===== src/rtl/axis_pkg.sv =====
// Shared types for the AXI-Stream receive FIFO: byte classes, framing states
// and the beat record stored in the FIFO.
package axis_pkg;

   localparam int AXIS_N = 4;

   // Encoded as {tkeep bit, tstrb bit} so the class falls straight out of the pair
   typedef enum logic [1:0] {
      BC_NULL     = 2'b00,
      BC_RESERVED = 2'b01,
      BC_POSITION = 2'b10,
      BC_DATA     = 2'b11
   } byte_class_e;

   typedef enum logic {
      ST_IDLE,
      ST_IN_PKT
   } frame_state_e;

   typedef struct packed {
      logic [8*AXIS_N-1:0] data;
      logic [AXIS_N-1:0]   strb;
      logic [AXIS_N-1:0]   keep;
      logic                last;
      logic                user;
   } beat_t;

   function automatic byte_class_e classify_byte(input logic keep, input logic strb);
      return byte_class_e'({keep, strb});
   endfunction

endpackage


===== src/rtl/axis_stream_rx_fifo_if.sv =====
// Stream input and local read port of the receive FIFO, bundled for connection.
interface axis_stream_rx_fifo_if #(
   parameter int n = 4
) ();

   logic           tvalid;
   logic           tready;
   logic [8*n-1:0] tdata;
   logic [n-1:0]   tstrb;
   logic [n-1:0]   tkeep;
   logic           tlast;
   logic           TID;
   logic           TDEST;
   logic           TUSER;

   logic           rd_valid;
   logic           rd_ready;
   logic [8*n-1:0] rd_data;
   logic [n-1:0]   rd_strb;
   logic [n-1:0]   rd_keep;
   logic           rd_last;
   logic           rd_user;

   modport master (
      output tvalid, tdata, tstrb, tkeep, tlast, TID, TDEST, TUSER,
      input  tready,
      input  rd_valid, rd_data, rd_strb, rd_keep, rd_last, rd_user,
      output rd_ready
   );

   modport slave (
      input  tvalid, tdata, tstrb, tkeep, tlast, TID, TDEST, TUSER,
      output tready,
      output rd_valid, rd_data, rd_strb, rd_keep, rd_last, rd_user,
      input  rd_ready
   );

endinterface


===== src/rtl/axis_sync_fifo.sv =====
// Show-ahead synchronous FIFO of beat records; the head is visible whenever
// the FIFO is non-empty and reads as zero otherwise.
module axis_sync_fifo
   import axis_pkg::*;
#(
   parameter int DEPTH = 8
) (
   input  logic                     aclk,
   input  logic                     areset,
   input  logic                     push,
   input  beat_t                    din,
   input  logic                     pop,
   output beat_t                    dout,
   output logic                     dout_vld,
   output logic [$clog2(DEPTH):0]   fill
);

   localparam int AW = $clog2(DEPTH);
   localparam logic [AW:0] FULL = (AW+1)'(DEPTH);

   beat_t          mem [DEPTH];
   logic [AW-1:0]  wr_ptr;
   logic [AW-1:0]  rd_ptr;
   logic           do_push;
   logic           do_pop;

   assign do_push = push && (fill != FULL);
   assign do_pop  = pop && (fill != '0);

   // Pointers wrap naturally at the power-of-two depth; fill separates full from empty
   always_ff @(posedge aclk) begin
      if (areset) begin
         wr_ptr <= '0;
         rd_ptr <= '0;
         fill   <= '0;
      end else begin
         if (do_push) wr_ptr <= wr_ptr + AW'(1);
         if (do_pop)  rd_ptr <= rd_ptr + AW'(1);
         case ({do_push, do_pop})
            2'b10:   fill <= fill + (AW+1)'(1);
            2'b01:   fill <= fill - (AW+1)'(1);
            default: fill <= fill;
         endcase
      end
   end

   always_ff @(posedge aclk) begin
      if (do_push) mem[wr_ptr] <= din;
   end

   assign dout_vld = (fill != '0);
   assign dout     = dout_vld ? mem[rd_ptr] : '0;

endmodule


===== src/rtl/axis_stream_rx_fifo.sv =====
// AXI-Stream receive stage: classifies and filters beats, tracks packet framing,
// and buffers routed beats in a show-ahead FIFO read through a valid/ready port.
module axis_stream_rx_fifo
   import axis_pkg::*;
#(
   parameter int n       = AXIS_N,
   parameter int DEPTH   = 8,
   parameter bit MY_DEST = 1'b1
) (
   input  logic                     aclk,
   input  logic                     areset,
   axis_stream_rx_fifo_if.slave     s,
   output logic [$clog2(DEPTH):0]   fill,
   output logic [15:0]              pkt_count,
   output logic [15:0]              drop_count,
   output logic                     proto_err
);

   localparam logic [$clog2(DEPTH):0] FULL = ($clog2(DEPTH)+1)'(DEPTH);

   function automatic logic has_reserved(input logic [n-1:0] keep, input logic [n-1:0] strb);
      logic r;
      r = 1'b0;
      for (int i = 0; i < n; i++) begin
         if (classify_byte(keep[i], strb[i]) == BC_RESERVED) r = 1'b1;
      end
      return r;
   endfunction

   logic          accept;
   logic          for_me;
   logic          store;
   logic          drop;
   logic          reserved;
   beat_t         wr_beat;
   beat_t         head;
   logic          head_vld;

   frame_state_e  state;
   frame_state_e  state_nxt;
   logic          tid_q;
   logic          fsm_step;
   logic          pkt_inc;
   logic          tid_err;
   logic          tid_latch;

   // No full-bypass: a pop in the same cycle does not open tready
   assign s.tready = !areset && (fill != FULL);

   assign accept   = s.tvalid && s.tready;
   assign for_me   = (s.TDEST == MY_DEST);
   assign store    = accept && for_me && ((|s.tkeep) || s.tlast);
   assign drop     = accept && !store;
   assign reserved = has_reserved(s.tkeep, s.tstrb);
   assign fsm_step = accept && for_me;

   always_comb begin
      wr_beat      = '0;
      wr_beat.data = s.tdata;
      wr_beat.strb = s.tstrb;
      wr_beat.keep = s.tkeep;
      wr_beat.last = s.tlast;
      wr_beat.user = s.TUSER;
   end

   always_ff @(posedge aclk) begin
      if (areset) state <= ST_IDLE;
      else        state <= state_nxt;
   end

   always_comb begin
      state_nxt = state;
      case (state)
         ST_IDLE:   if (fsm_step && !s.tlast) state_nxt = ST_IN_PKT;
         ST_IN_PKT: if (fsm_step && s.tlast)  state_nxt = ST_IDLE;
         default:   state_nxt = ST_IDLE;
      endcase
   end

   always_comb begin
      pkt_inc   = 1'b0;
      tid_err   = 1'b0;
      tid_latch = 1'b0;
      if (fsm_step) begin
         pkt_inc   = s.tlast;
         tid_err   = (state == ST_IN_PKT) && (s.TID != tid_q);
         tid_latch = (state == ST_IDLE) && !s.tlast;
      end
   end

   always_ff @(posedge aclk) begin
      if (areset) begin
         pkt_count  <= '0;
         drop_count <= '0;
         proto_err  <= 1'b0;
         tid_q      <= 1'b0;
      end else begin
         if (pkt_inc)   pkt_count  <= pkt_count + 16'd1;
         if (drop)      drop_count <= drop_count + 16'd1;
         if ((accept && reserved) || tid_err) proto_err <= 1'b1;
         if (tid_latch) tid_q      <= s.TID;
      end
   end

   axis_sync_fifo #(
      .DEPTH (DEPTH)
   ) u_fifo (
      .aclk     (aclk),
      .areset   (areset),
      .push     (store),
      .din      (wr_beat),
      .pop      (s.rd_ready),
      .dout     (head),
      .dout_vld (head_vld),
      .fill     (fill)
   );

   assign s.rd_valid = head_vld;
   assign s.rd_data  = head.data;
   assign s.rd_strb  = head.strb;
   assign s.rd_keep  = head.keep;
   assign s.rd_last  = head.last;
   assign s.rd_user  = head.user;

endmodule


===== src/flat_wrapper.sv =====
// flat-port wrapper written by rule: the top's interface ports become plain ports
module axis_stream_rx_fifo_flat import axis_pkg::*;
#(
   parameter int n       = AXIS_N,
   parameter int DEPTH   = 8,
   parameter bit MY_DEST = 1'b1
)
  (aclk, areset, fill, pkt_count, drop_count, proto_err, s_tvalid, s_tdata, s_tstrb, s_tkeep, s_tlast, s_TID, s_TDEST, s_TUSER, s_tready, s_rd_valid, s_rd_data, s_rd_strb, s_rd_keep, s_rd_last, s_rd_user, s_rd_ready);
  axis_stream_rx_fifo_if #(.n(n)) s_i ();
  input  logic aclk;
  input  logic areset;
  output logic [$clog2(DEPTH):0] fill;
  output logic [15:0] pkt_count;
  output logic [15:0] drop_count;
  output logic proto_err;
  input wire logic [$bits(s_i.tvalid)-1:0] s_tvalid;
  input wire logic [$bits(s_i.tdata)-1:0] s_tdata;
  input wire logic [$bits(s_i.tstrb)-1:0] s_tstrb;
  input wire logic [$bits(s_i.tkeep)-1:0] s_tkeep;
  input wire logic [$bits(s_i.tlast)-1:0] s_tlast;
  input wire logic [$bits(s_i.TID)-1:0] s_TID;
  input wire logic [$bits(s_i.TDEST)-1:0] s_TDEST;
  input wire logic [$bits(s_i.TUSER)-1:0] s_TUSER;
  output wire logic [$bits(s_i.tready)-1:0] s_tready;
  output wire logic [$bits(s_i.rd_valid)-1:0] s_rd_valid;
  output wire logic [$bits(s_i.rd_data)-1:0] s_rd_data;
  output wire logic [$bits(s_i.rd_strb)-1:0] s_rd_strb;
  output wire logic [$bits(s_i.rd_keep)-1:0] s_rd_keep;
  output wire logic [$bits(s_i.rd_last)-1:0] s_rd_last;
  output wire logic [$bits(s_i.rd_user)-1:0] s_rd_user;
  input wire logic [$bits(s_i.rd_ready)-1:0] s_rd_ready;
  assign s_i.tvalid = s_tvalid;
  assign s_i.tdata = s_tdata;
  assign s_i.tstrb = s_tstrb;
  assign s_i.tkeep = s_tkeep;
  assign s_i.tlast = s_tlast;
  assign s_i.TID = s_TID;
  assign s_i.TDEST = s_TDEST;
  assign s_i.TUSER = s_TUSER;
  assign s_tready = s_i.tready;
  assign s_rd_valid = s_i.rd_valid;
  assign s_rd_data = s_i.rd_data;
  assign s_rd_strb = s_i.rd_strb;
  assign s_rd_keep = s_i.rd_keep;
  assign s_rd_last = s_i.rd_last;
  assign s_rd_user = s_i.rd_user;
  assign s_i.rd_ready = s_rd_ready;
  axis_stream_rx_fifo #(.n(n), .DEPTH(DEPTH), .MY_DEST(MY_DEST)) u_core (.aclk(aclk), .areset(areset), .s(s_i), .fill(fill), .pkt_count(pkt_count), .drop_count(drop_count), .proto_err(proto_err));
endmodule

===== config.mk =====
export PLATFORM = ihp-sg13g2
export DESIGN_NAME = axis_stream_rx_fifo_flat
export DESIGN_NICKNAME = d
export VERILOG_FILES = /design/src/rtl/axis_pkg.sv /design/src/rtl/axis_stream_rx_fifo_if.sv /design/src/rtl/axis_sync_fifo.sv /design/src/rtl/axis_stream_rx_fifo.sv /design/src/flat_wrapper.sv
export SDC_FILE = /design/constraint.sdc
export NUM_CORES = 1
export LEC_CHECK = 0
export ABC_AREA = 0
export BUFFER_PORTS_ARGS = -buffer_cell sg13g2_buf_2
export CAP_MARGIN = 10
export CORE_MARGIN = 30
export CORE_UTILIZATION = 43
export DETAILED_ROUTE_END_ITERATION = 10
export PLACE_DENSITY_LB_ADDON = 0.1
export SETUP_SLACK_MARGIN = 0.05
export SYNTH_ARGS = -nofsm -noshare
export SYNTH_HDL_FRONTEND = slang
export SYNTH_SLANG_ARGS = --single-unit

===== constraint.sdc =====
create_clock -name aclk -period 2.05 [get_ports aclk]
set_input_delay 0.5125 -clock aclk [delete_from_list [all_inputs] [get_ports aclk]]
set_output_delay 0.5125 -clock aclk [all_outputs]
set_load 0.05 [all_outputs]

==> results of run 1 <==
[routing by layer]
metal   GRT usage (%)  routed length [um]
Metal5              0                  22
Metal4        0.08369                 415
Metal3          11.80               28550
Metal2          15.00               30020
[worst max path at each step]
stage,endpoint
final,s_rd_keep[3]
after global routing,s_rd_data[18]
after floorplan,s_rd_data[23]
after CTS,s_rd_keep[1]
after detailed placement,u_core.u_fifo.mem[7][33]
after global placement,u_core.u_fifo.mem[6][19]
[flip-flops by register name (all words and copies together) (netlist names), named ones only]
register	cells
u_core.drop_count	16
u_core.pkt_count	16
u_core.proto_err	1
u_core.state	1
u_core.tid_q	1
u_core.u_fifo.fill	4
u_core.u_fifo.mem	336
u_core.u_fifo.rd_ptr	3
u_core.u_fifo.wr_ptr	3
[logic make-up (layout without fill, tap and decap cells)]
| logic type | after synthesis | in the layout |
|---|---|---|
| XOR/XNOR | 36 | 36 |
| flip-flops | 384 | 384 |
| AO/OA/AOI/OAI | 65 | 65 |
| other | 1 | 384 |
| AND/OR/NAND/NOR | 232 | 232 |
| buffers and inverters | 155 | 348 |
| multiplexers | 422 | 422 |
[cell type report]
| type | count | share of cell area (%) |
|---|---|---|
| multi-input cells | 755 | 31.69 |
| repair buffers | 278 | 7.025 |
| inverters | 13 | 0.1833 |
| clock buffers | 57 | 6.530 |
| flip-flops and latches | 384 | 47.53 |
| tie cells | 384 | 7.038 |
[critical path, stage by stage, from the launching register on]
cell	delay, ps
dfrbpq_1	210
buf_8	110
buf_4	170
mux4_1	260
nand2_1	50
a21oi_1	110
buf_2	170
[power groups by stage]
stage	Combinational, mW	Sequential [mW]	Clock [mW]
finish	1.57	11.0	6.22
CTS	1.54	11.0	6.30
floorplan	1.15	11.0	0
global placement	1.51	11.1	0
detailed placement	1.52	11.1	0
global route	1.71	11.0	6.56
[layout by cell type (no fill, tap or decap), types with 7 or more instances in the layout]
master | netlist | final
tiehi | 1 | 384
dfrbpq_1 | 384 | 379
mux2_1 | 338 | 338
buf_2 | 14 | 158
mux4_1 | 84 | 84
buf_1 | 79 | 76
nand2_1 | 60 | 60
buf_16 | 8 | 58
a21oi_1 | 50 | 47
nand2b_1 | 46 | 46
nor2_1 | 44 | 44
buf_4 | 12 | 29
xnor2_1 | 24 | 24
nand4_1 | 17 | 17
nand3_1 | 16 | 16
nor4_1 | 14 | 14
buf_8 | 29 | 14
inv_1 | 12 | 12
xor2_1 | 12 | 12
nor3_1 | 11 | 11
o21ai_1 | 8 | 8
nand3b_1 | 7 | 7
[through the flow]
| stage | hold slack [ps] | util [%] | instances |
|---|---|---|---|
| final | 278.0 | 51.63 | 1871 |
| after CTS | 281.7 | 51.42 | 1870 |
| after floorplan | 295.4 | - | 1678 |
| after detailed placement | 274.9 | 47.95 | 1813 |
| after global routing | 307.5 | 51.63 | 1871 |
| after global placement | 274.1 | 47.95 | 1813 |
[repair_timing]
| action | in CTS | in global routing |
|---|---|---|
| setup buffers | 0 | 1 |
| pin swaps | 0 | 0 |
| gates resized for setup | 19 | 23 |
| endpoints found under the setup margin | 39 | 38 |
==> run metrics, run 1 <==
area grow syn2layout 18.76%; area share of and/or/nand/nor cells after synthesis 6.160%; DR pass1 iterations 4; Top FF cell, synth dfrbpq_1; Tapcell Cnt 0; WHS Endpoint u_core.proto_err; vias in the first global route 12090; leakage power 2585 nW; top post-synthesis cells by area dfrbpq_1 (56%), mux2_1 (18%), mux4_1 (9.6%); via count 10700; GPL Wtd Cong 0.5077; worst slack at placement 167.4 ps; #FFs+latches synth 384; total negative setup slack 0 ps; initial antenna violation count 0; R2R Path Start u_core.u_fifo.fill[1]; register area share after synthesis 56.42%; Cell variety after synth 35; largest net degree at the start of global routing 9; drt drc 0; GRT Util Overall 6.650%; Combinational Power Share 8.3%; post-route minimum period 1885 ps; status finished, final reports clean; RSZ-0062 raised after global routing yes; post-synthesis mux area share 27.99%; top post-synthesis cells by count dfrbpq_1 (384), mux2_1 (338), mux4_1 (84); maximum root-to-sink buffer count 3; reg2reg end u_core.u_fifo.mem[7][32]; Seq pwr share 58.5%; DP HPWL 44.05 mm; CTS tree done; final worst path period share 91.97%; switching power 3.173 mW; initial core utilization 43.48%; most common cell in the netlist dfrbpq_1; P per Cell Area 474.6 nW/um^2; Maximum Capacitance Violations 0; Startpoint Class register; Mapped Cells 1295; Fillers 4048; Final Slew Violations 0; worst rel slew slack 86.19%; Slew @ Worst Pin 346.4 ps; cts bufs inserted 57; Die Y 338.5 um; clock-pin transition on the worst setup and hold timing paths 20 ps; Yosys top cell area share 56.42%; CP arrival 1370 ps; Core Box Area 76690 sq um; CP Data Required Time 1540 ps; xor/xnor share of the synthesized area 1.567%; switch share 16.89%; DR iter-0 viols 424; Tot Pwr 18.79 mW; global-route wire length before repair 89.57 mm; post-route cell area 39600 sq um; worst reg-to-reg path cell count 8; root buffer selected by CTS buf_16; Site Rows 73; P_int 15.61 mW; maximum net fanout on the critical path 8; Max Fclk 0.5304 GHz; Total Wirelength 59.01 mm; worst setup margin 164.5 ps; Post-CTS Hold Buffers 0; worst skew pair latency 280 ps; Peak VDD IR 15150 uV; combinational family with the most area after synthesis multiplexers; post-route ant nets 0; Multi-input gate area 12550 sq um; Critical Path End Type primary output; FF-to-FF setup slack 460 ps; Mean Syn Cell Area 25.75 sq um; register area 18820 sq um; GRT Residual Overflow 0; Compound-Gate Fraction of Synth Area 1.856%; diode count 0; Worst Path Class, Setup register to primary output; I/O Buffers 128; Yosys Warn Count 1; Max Clock Skew 5.960 ps; clock network power share 33.1%; final setup fails 0; share of layout cells above drive strength 1 14.64%; DR vias/cell 5.718; post-synthesis instance area 33340 sq um; Final Hold Viols 0; nets 1921; max-fanout violation count 0; total die area 114600 sq um; num ports 129; cell taking the most area after synthesis dfrbpq_1; # H-tree levels 3; hold path start u_core.proto_err; CTS Sinks 384; WL/cell 31.54 um; die width 338.5 um; Post-DP Area 36770 sq um; Hold/Removal Path Class register to register; worst hold path cell count 2
(Power assumes the default switching activity.)
==> run 2, diff against run 1 <==
Settings changed: MAX_ROUTING_LAYER set to Metal4.
==> run metrics, run 2 (synthesis gave the netlist of run 1 again) <==
status finished, final reports clean; GPL Wtd Cong 0.6284 (+24%); Critical Path End Type primary output; CTS Sinks 384 (unchanged); final hold slack 277.8 ps (-0.1720 ps); final worst path period share 92.87% (+0.90 points); post-route ant nets 0 (unchanged); DR pass1 iterations 4 (unchanged); drt drc 0 (unchanged); # H-tree levels 3 (unchanged); switch share 16.84% (-0.044 points); Site Rows 73 (unchanged); Core Box Area 76690 sq um (unchanged); Final Hold Viols 0 (unchanged); WHS Endpoint u_core.proto_err; nets 1921 (unchanged); FF-to-FF setup slack 470 ps (about the same); maximum root-to-sink buffer count 3 (unchanged); commonest non-fill, non-tap cell in the layout tiehi; Largest stage delay, worst path 210 ps (-50 ps); Total Wirelength 58.93 mm (-0.14%); reg2reg end u_core.u_fifo.mem[7][32]; post-route minimum period 1904 ps (+18.39 ps); delay-heaviest family, CP buffers and inverters; WL/cell 31.50 um (-0.14%); initial core utilization 43.48% (unchanged); DP HPWL 44.05 mm (unchanged); largest net degree at the start of global routing 9 (unchanged); Hold/Removal Path Class register to register; max reg flops 336 (unchanged); final setup fails 0 (unchanged); Final Slew Violations 0 (unchanged); worst hold path cell count 2 (unchanged); CP arrival 1390 ps (+20 ps); Max Clock Skew 5.569 ps (-0.3905 ps); Worst Path Class, Setup register to primary output; Die Y 338.5 um (unchanged); cts bufs inserted 57 (unchanged); CP max stage cell dfrbpq_1; worst setup margin 146.2 ps (-18.39 ps); diode count 0 (unchanged); Combinational Power Share 8.3% (about the same); hold path start u_core.proto_err; clock-pin transition on the worst setup and hold timing paths 20 ps (about the same); total negative setup slack 0 ps (unchanged); biggest regs u_core.u_fifo.mem x336, u_core.drop_count x16, u_core.pkt_count x16; num ports 129 (unchanged); worst skew pair latency 280 ps (about the same); initial antenna violation count 0 (unchanged); Slew @ Worst Pin 351.1 ps (+4.732 ps); crit path cell chain buf_8, buf_1, mux4_1, nand2_1, a21oi_1, buf_4; DR vias/cell 5.696 (-0.37%); total die area 114600 sq um (unchanged); switching power 3.163 mW (-0.31%); clock network power share 33.1% (about the same); register with the most flip-flops u_core.u_fifo.mem; I/O Buffers 128 (unchanged); root buffer selected by CTS buf_16; worst slack at placement 167.4 ps (unchanged); via count 10660 (-0.37%); Startpoint Class register; final design utilization 51.63% (unchanged); R2R Path Start u_core.u_fifo.fill[1]; CTS tree done; RSZ-0062 raised after global routing yes; worst reg-to-reg path cell count 8 (unchanged); Max Fclk 0.5253 GHz (-0.97%); P_int 15.61 mW (about the same); worst rel slew slack 86.00% (-0.19 points); DR iter-0 viols 391 (-7.8%); Tapcell Cnt 0 (unchanged); P per Cell Area 474.3 nW/um^2 (about the same); leakage power 2585 nW (unchanged); maximum net fanout on the critical path 8 (unchanged); GRT Util Overall 9.178% (+2.5 points); GRT Residual Overflow 0 (unchanged); max-fanout violation count 0 (unchanged); Post-CTS Hold Buffers 0 (unchanged); vias in the first global route 12180 (+0.79%); most frequent cells in the layout tiehi (384), dfrbpq_1 (379), mux2_1 (338); share of layout cells above drive strength 1 14.64% (unchanged); die width 338.5 um (unchanged); worst path bufs/invs 3 (unchanged); area grow syn2layout 18.76% (unchanged); Seq pwr share 58.6% (about the same); Peak VDD IR 15190 uV (+0.28%); global-route wire length before repair 89.67 mm (+0.11%); Maximum Capacitance Violations 0 (unchanged); CP Data Required Time 1540 ps (about the same)
==> run 2: cell counts in the layout (fill, tap and decap cells not counted) <==
No cell type changed its count.
==> run 2: timing repair <==
action | in CTS | in global routing
setup buffers | 0 | 1
resized for setup | 19 | 23
gates cloned | 0 | 0
endpoints found under the setup margin | 39 | 38
endpoints found under the hold margin | 0 | 0
==> run 2: layout make-up <==
cell class	instances	area (sq um)
Multi-Input combinational cell	755	12550
Fill cell	4048	37090
Timing Repair Buffer	278	2781
Sequential cell	384	18820
Inverter	13	72.58
Clock buffer	57	2586
Tie cell	384	2787
==> run 2: per-stage QoR <==
| step | instances | total power [mW] | cell area (sq um) |
|---|---|---|---|
| floorplan | 1678 | 12.17 | 36120 |
| detailed placement | 1813 | 12.61 | 36770 |
| finish | 1871 | 18.78 | 39600 |
| CTS | 1870 | 18.86 | 39440 |
| global placement | 1813 | 12.60 | 36770 |
| global route | 1871 | 19.31 | 39600 |
==> run 2: worst reg2reg max path: cells and delay by family, from the launching register on <==
| kind | cells | stage delay, ps |
|---|---|---|
| AOI/OAI and AO/OA | 1 | 180 |
| buffers and inverters | 3 | 490 |
| DFF | 1 | 240 |
| muxes | 1 | 160 |
| and+or+nand+nor | 3 | 400 |
==> run 2: worst max-delay path by stage <==
stage | start | to | cells after the start | slack (ps)
finish | register | s_rd_user | 6 | 150
global route | u_core.u_fifo.fill[1] | s_rd_data[18] | 6 | 30
CTS | register | s_rd_keep[1] | 6 | 40
detailed placement | areset | u_core.u_fifo.mem[7][33] | 8 | 170
global placement | areset | u_core.u_fifo.mem[6][19] | 8 | 170
floorplan | register | s_rd_data[23] | 6 | 310
==> run 2: routing by layer <==
metal   vias up  global-route usage [%]  wire length [um]
Metal1     5780                       -                 -
Metal2     4814                   14.99             29990
Metal3       64                   11.80             28500
Metal4        0                 0.08369               444
Metal5        -                       -                 0
==> run 2: power by group through the flow <==
| stage | Clock, mW | Combinational, mW | Sequential, mW |
|---|---|---|---|
| finish | 6.22 | 1.57 | 11.0 |
| global route | 6.56 | 1.71 | 11.0 |
| CTS | 6.30 | 1.54 | 11.0 |
| detailed placement | 0 | 1.52 | 11.1 |
| global placement | 0 | 1.51 | 11.1 |
| floorplan | 0 | 1.15 | 11.0 |
==> run 3, diff against run 2 <==
Settings changed: CORE_ASPECT_RATIO set to 0.5.
==> run metrics, run 3 (synthesis gave the netlist of run 1 again) <==
final hold slack 309.3 ps (+31.51 ps); P_int 15.60 mW (about the same); GRT Residual Overflow 0 (unchanged); Multi-input gate area 12530 sq um (-0.13%); total negative setup slack 0 ps (unchanged); Peak VDD IR 9315 uV (-39%); Core Box Area 77270 sq um (+0.76%); area grow syn2layout 18.63%; share of layout cells above drive strength 1 14.13% (-0.52 points); I/O Buffers 128 (unchanged); clock-pin transition on the worst setup and hold timing paths 20 ps (about the same); final worst path period share 91.58% (-1.3 points); DR vias/cell 5.711 (+0.25%); Hold/Removal Path Class register to register; Tot Pwr 18.78 mW (about the same); CTS Sinks 384 (unchanged); cts bufs inserted 57 (unchanged); Worst Path Class, Setup register to primary output; # H-tree levels 3 (unchanged); CP Data Required Time 1540 ps (about the same); Total Wirelength 60.21 mm (+2.2%); worst reg-to-reg path cell count 8 (unchanged); Maximum Capacitance Violations 0 (unchanged); commonest non-fill, non-tap cell in the layout tiehi; DR pass1 iterations 4 (unchanged); Combinational Power Share 8.3% (about the same); CTS tree done; root buffer selected by CTS buf_16; post-route minimum period 1877 ps (-26.37 ps); nets 1926 (+0.26%); Startpoint Class register; drt drc 0 (unchanged); initial antenna violation count 0 (unchanged); RSZ-0062 raised after global routing yes; GRT Util Overall 9.201% (+0.023 points); num ports 129 (unchanged); worst hold path cell count 1 (-1); Seq pwr share 58.6% (about the same); diode count 0 (unchanged); leakage power 2619 nW (+1.3%); Site Rows 52 (-29%); largest net degree at the start of global routing 9 (unchanged); CP arrival 1360 ps (-30 ps); Final Hold Viols 0 (unchanged); register with the most flip-flops u_core.u_fifo.mem; via count 10710 (+0.52%); DR iter-0 viols 398 (+1.8%); status finished, final reports clean; WL/cell 32.09 um (+1.9%); post-route ant nets 0 (unchanged); total die area 116600 sq um (+1.8%); maximum root-to-sink buffer count 3 (unchanged); final setup fails 0 (unchanged); Max Fclk 0.5326 GHz (+1.4%); Max Clock Skew 7.474 ps (+1.904 ps); max-fanout violation count 0 (unchanged); biggest regs u_core.u_fifo.mem x336, u_core.drop_count x16, u_core.pkt_count x16; die width 453.8 um (+34%); initial core utilization 43.15% (-0.33 points); GPL Wtd Cong 0.6382 (+1.6%); Die Y 256.9 um (-24%); Fillers 4106 (+1.4%); register area 18820 sq um (about the same); worst rel slew slack 86.11% (+0.11 points); DP HPWL 45.99 mm (+4.4%); vias in the first global route 12290 (+0.91%); Tapcell Cnt 0 (unchanged); P per Cell Area 474.8 nW/um^2 (+0.10%); most frequent cells in the layout tiehi (384), dfrbpq_1 (381), mux2_1 (338); Slew @ Worst Pin 348.3 ps (-2.735 ps); Critical Path End Type primary output; maximum net fanout on the critical path 8 (unchanged); global-route wire length before repair 91.51 mm (+2.1%); switching power 3.176 mW (+0.40%); clock network power share 33.1% (about the same); Final Slew Violations 0 (unchanged); max reg flops 336 (unchanged); switch share 16.91% (+0.068 points); worst skew pair latency 280 ps (about the same)
run 3: cell types whose count changed in the layout (fill, tap and decap cells not counted), moves of 2 or more:
| cell | delta |
|---|---|
| buf_1 | +9 |
| dfrbpq_1 | +2 |
| a21oi_2 | -3 |
| dfrbpq_2 | -2 |
| a21oi_1 | +3 |
| buf_4 | -3 |
run 3: cell type report:
type | instances | area share [%]
clock buffer | 57 | 6.537
multi-input combinational | 755 | 31.68
timing repair buffer | 283 | 6.973
tie | 384 | 7.046
sequential | 384 | 47.58
inverter | 13 | 0.1835
run 3: stage by stage:
step	cell area (sq um)	cells	util [%]	setup slack, ps
after floorplan	36120	1678	-	314.3
after global placement	36810	1819	47.63	160.4
after detailed placement	36810	1819	47.63	142.8
after CTS	39440	1876	51.04	31.86
after global routing	39550	1876	51.19	41.29
final	39550	1876	51.19	172.5
run 3: final timing paths:
| kind | from | slack [ps] | to |
|---|---|---|---|
| worst max register to register | u_core.u_fifo.fill[2] | 340 | u_core.u_fifo.mem[2][4] |
| worst max-delay path | register | 170 | s_rd_data[5] |
| worst min register to register | u_core.drop_count[15] | 310 | u_core.drop_count[15] |
| worst min-delay path | u_core.drop_count[15] | 310 | u_core.drop_count[15] |
run 3: per-layer routing:
metal,vias up,wire length [um],GRT usage [%]
Metal1,5795,-,-
Metal2,4841,31930,15.76
Metal3,77,27870,11.27
Metal4,0,413,0
Metal5,-,0,-
run 3: worst max-delay path, cell delays in order, from the launching register on:
cell and delay, ps:
dfrbpq_2 210, buf_4 150, buf_4 180, mux4_1 260
nand2b_1 50, a21oi_1 80, buf_2 150
run 3: power groups by stage:
stage | Combinational [mW] | Sequential (mW) | Clock (mW)
floorplan | 1.15 | 11.0 | 0
global placement | 1.53 | 11.1 | 0
detailed placement | 1.54 | 11.1 | 0
CTS | 1.56 | 11.0 | 6.33
global route | 1.71 | 11.0 | 6.60
finish | 1.56 | 11.0 | 6.22
run 3: what timing repair did:
item | in CTS | in global routing
resized for setup | 12 | 26
setup buffers | 0 | 0
setup endpoints to repair | 35 | 36
hold buffers | 0 | 0
endpoints found under the hold margin | 0 | 0
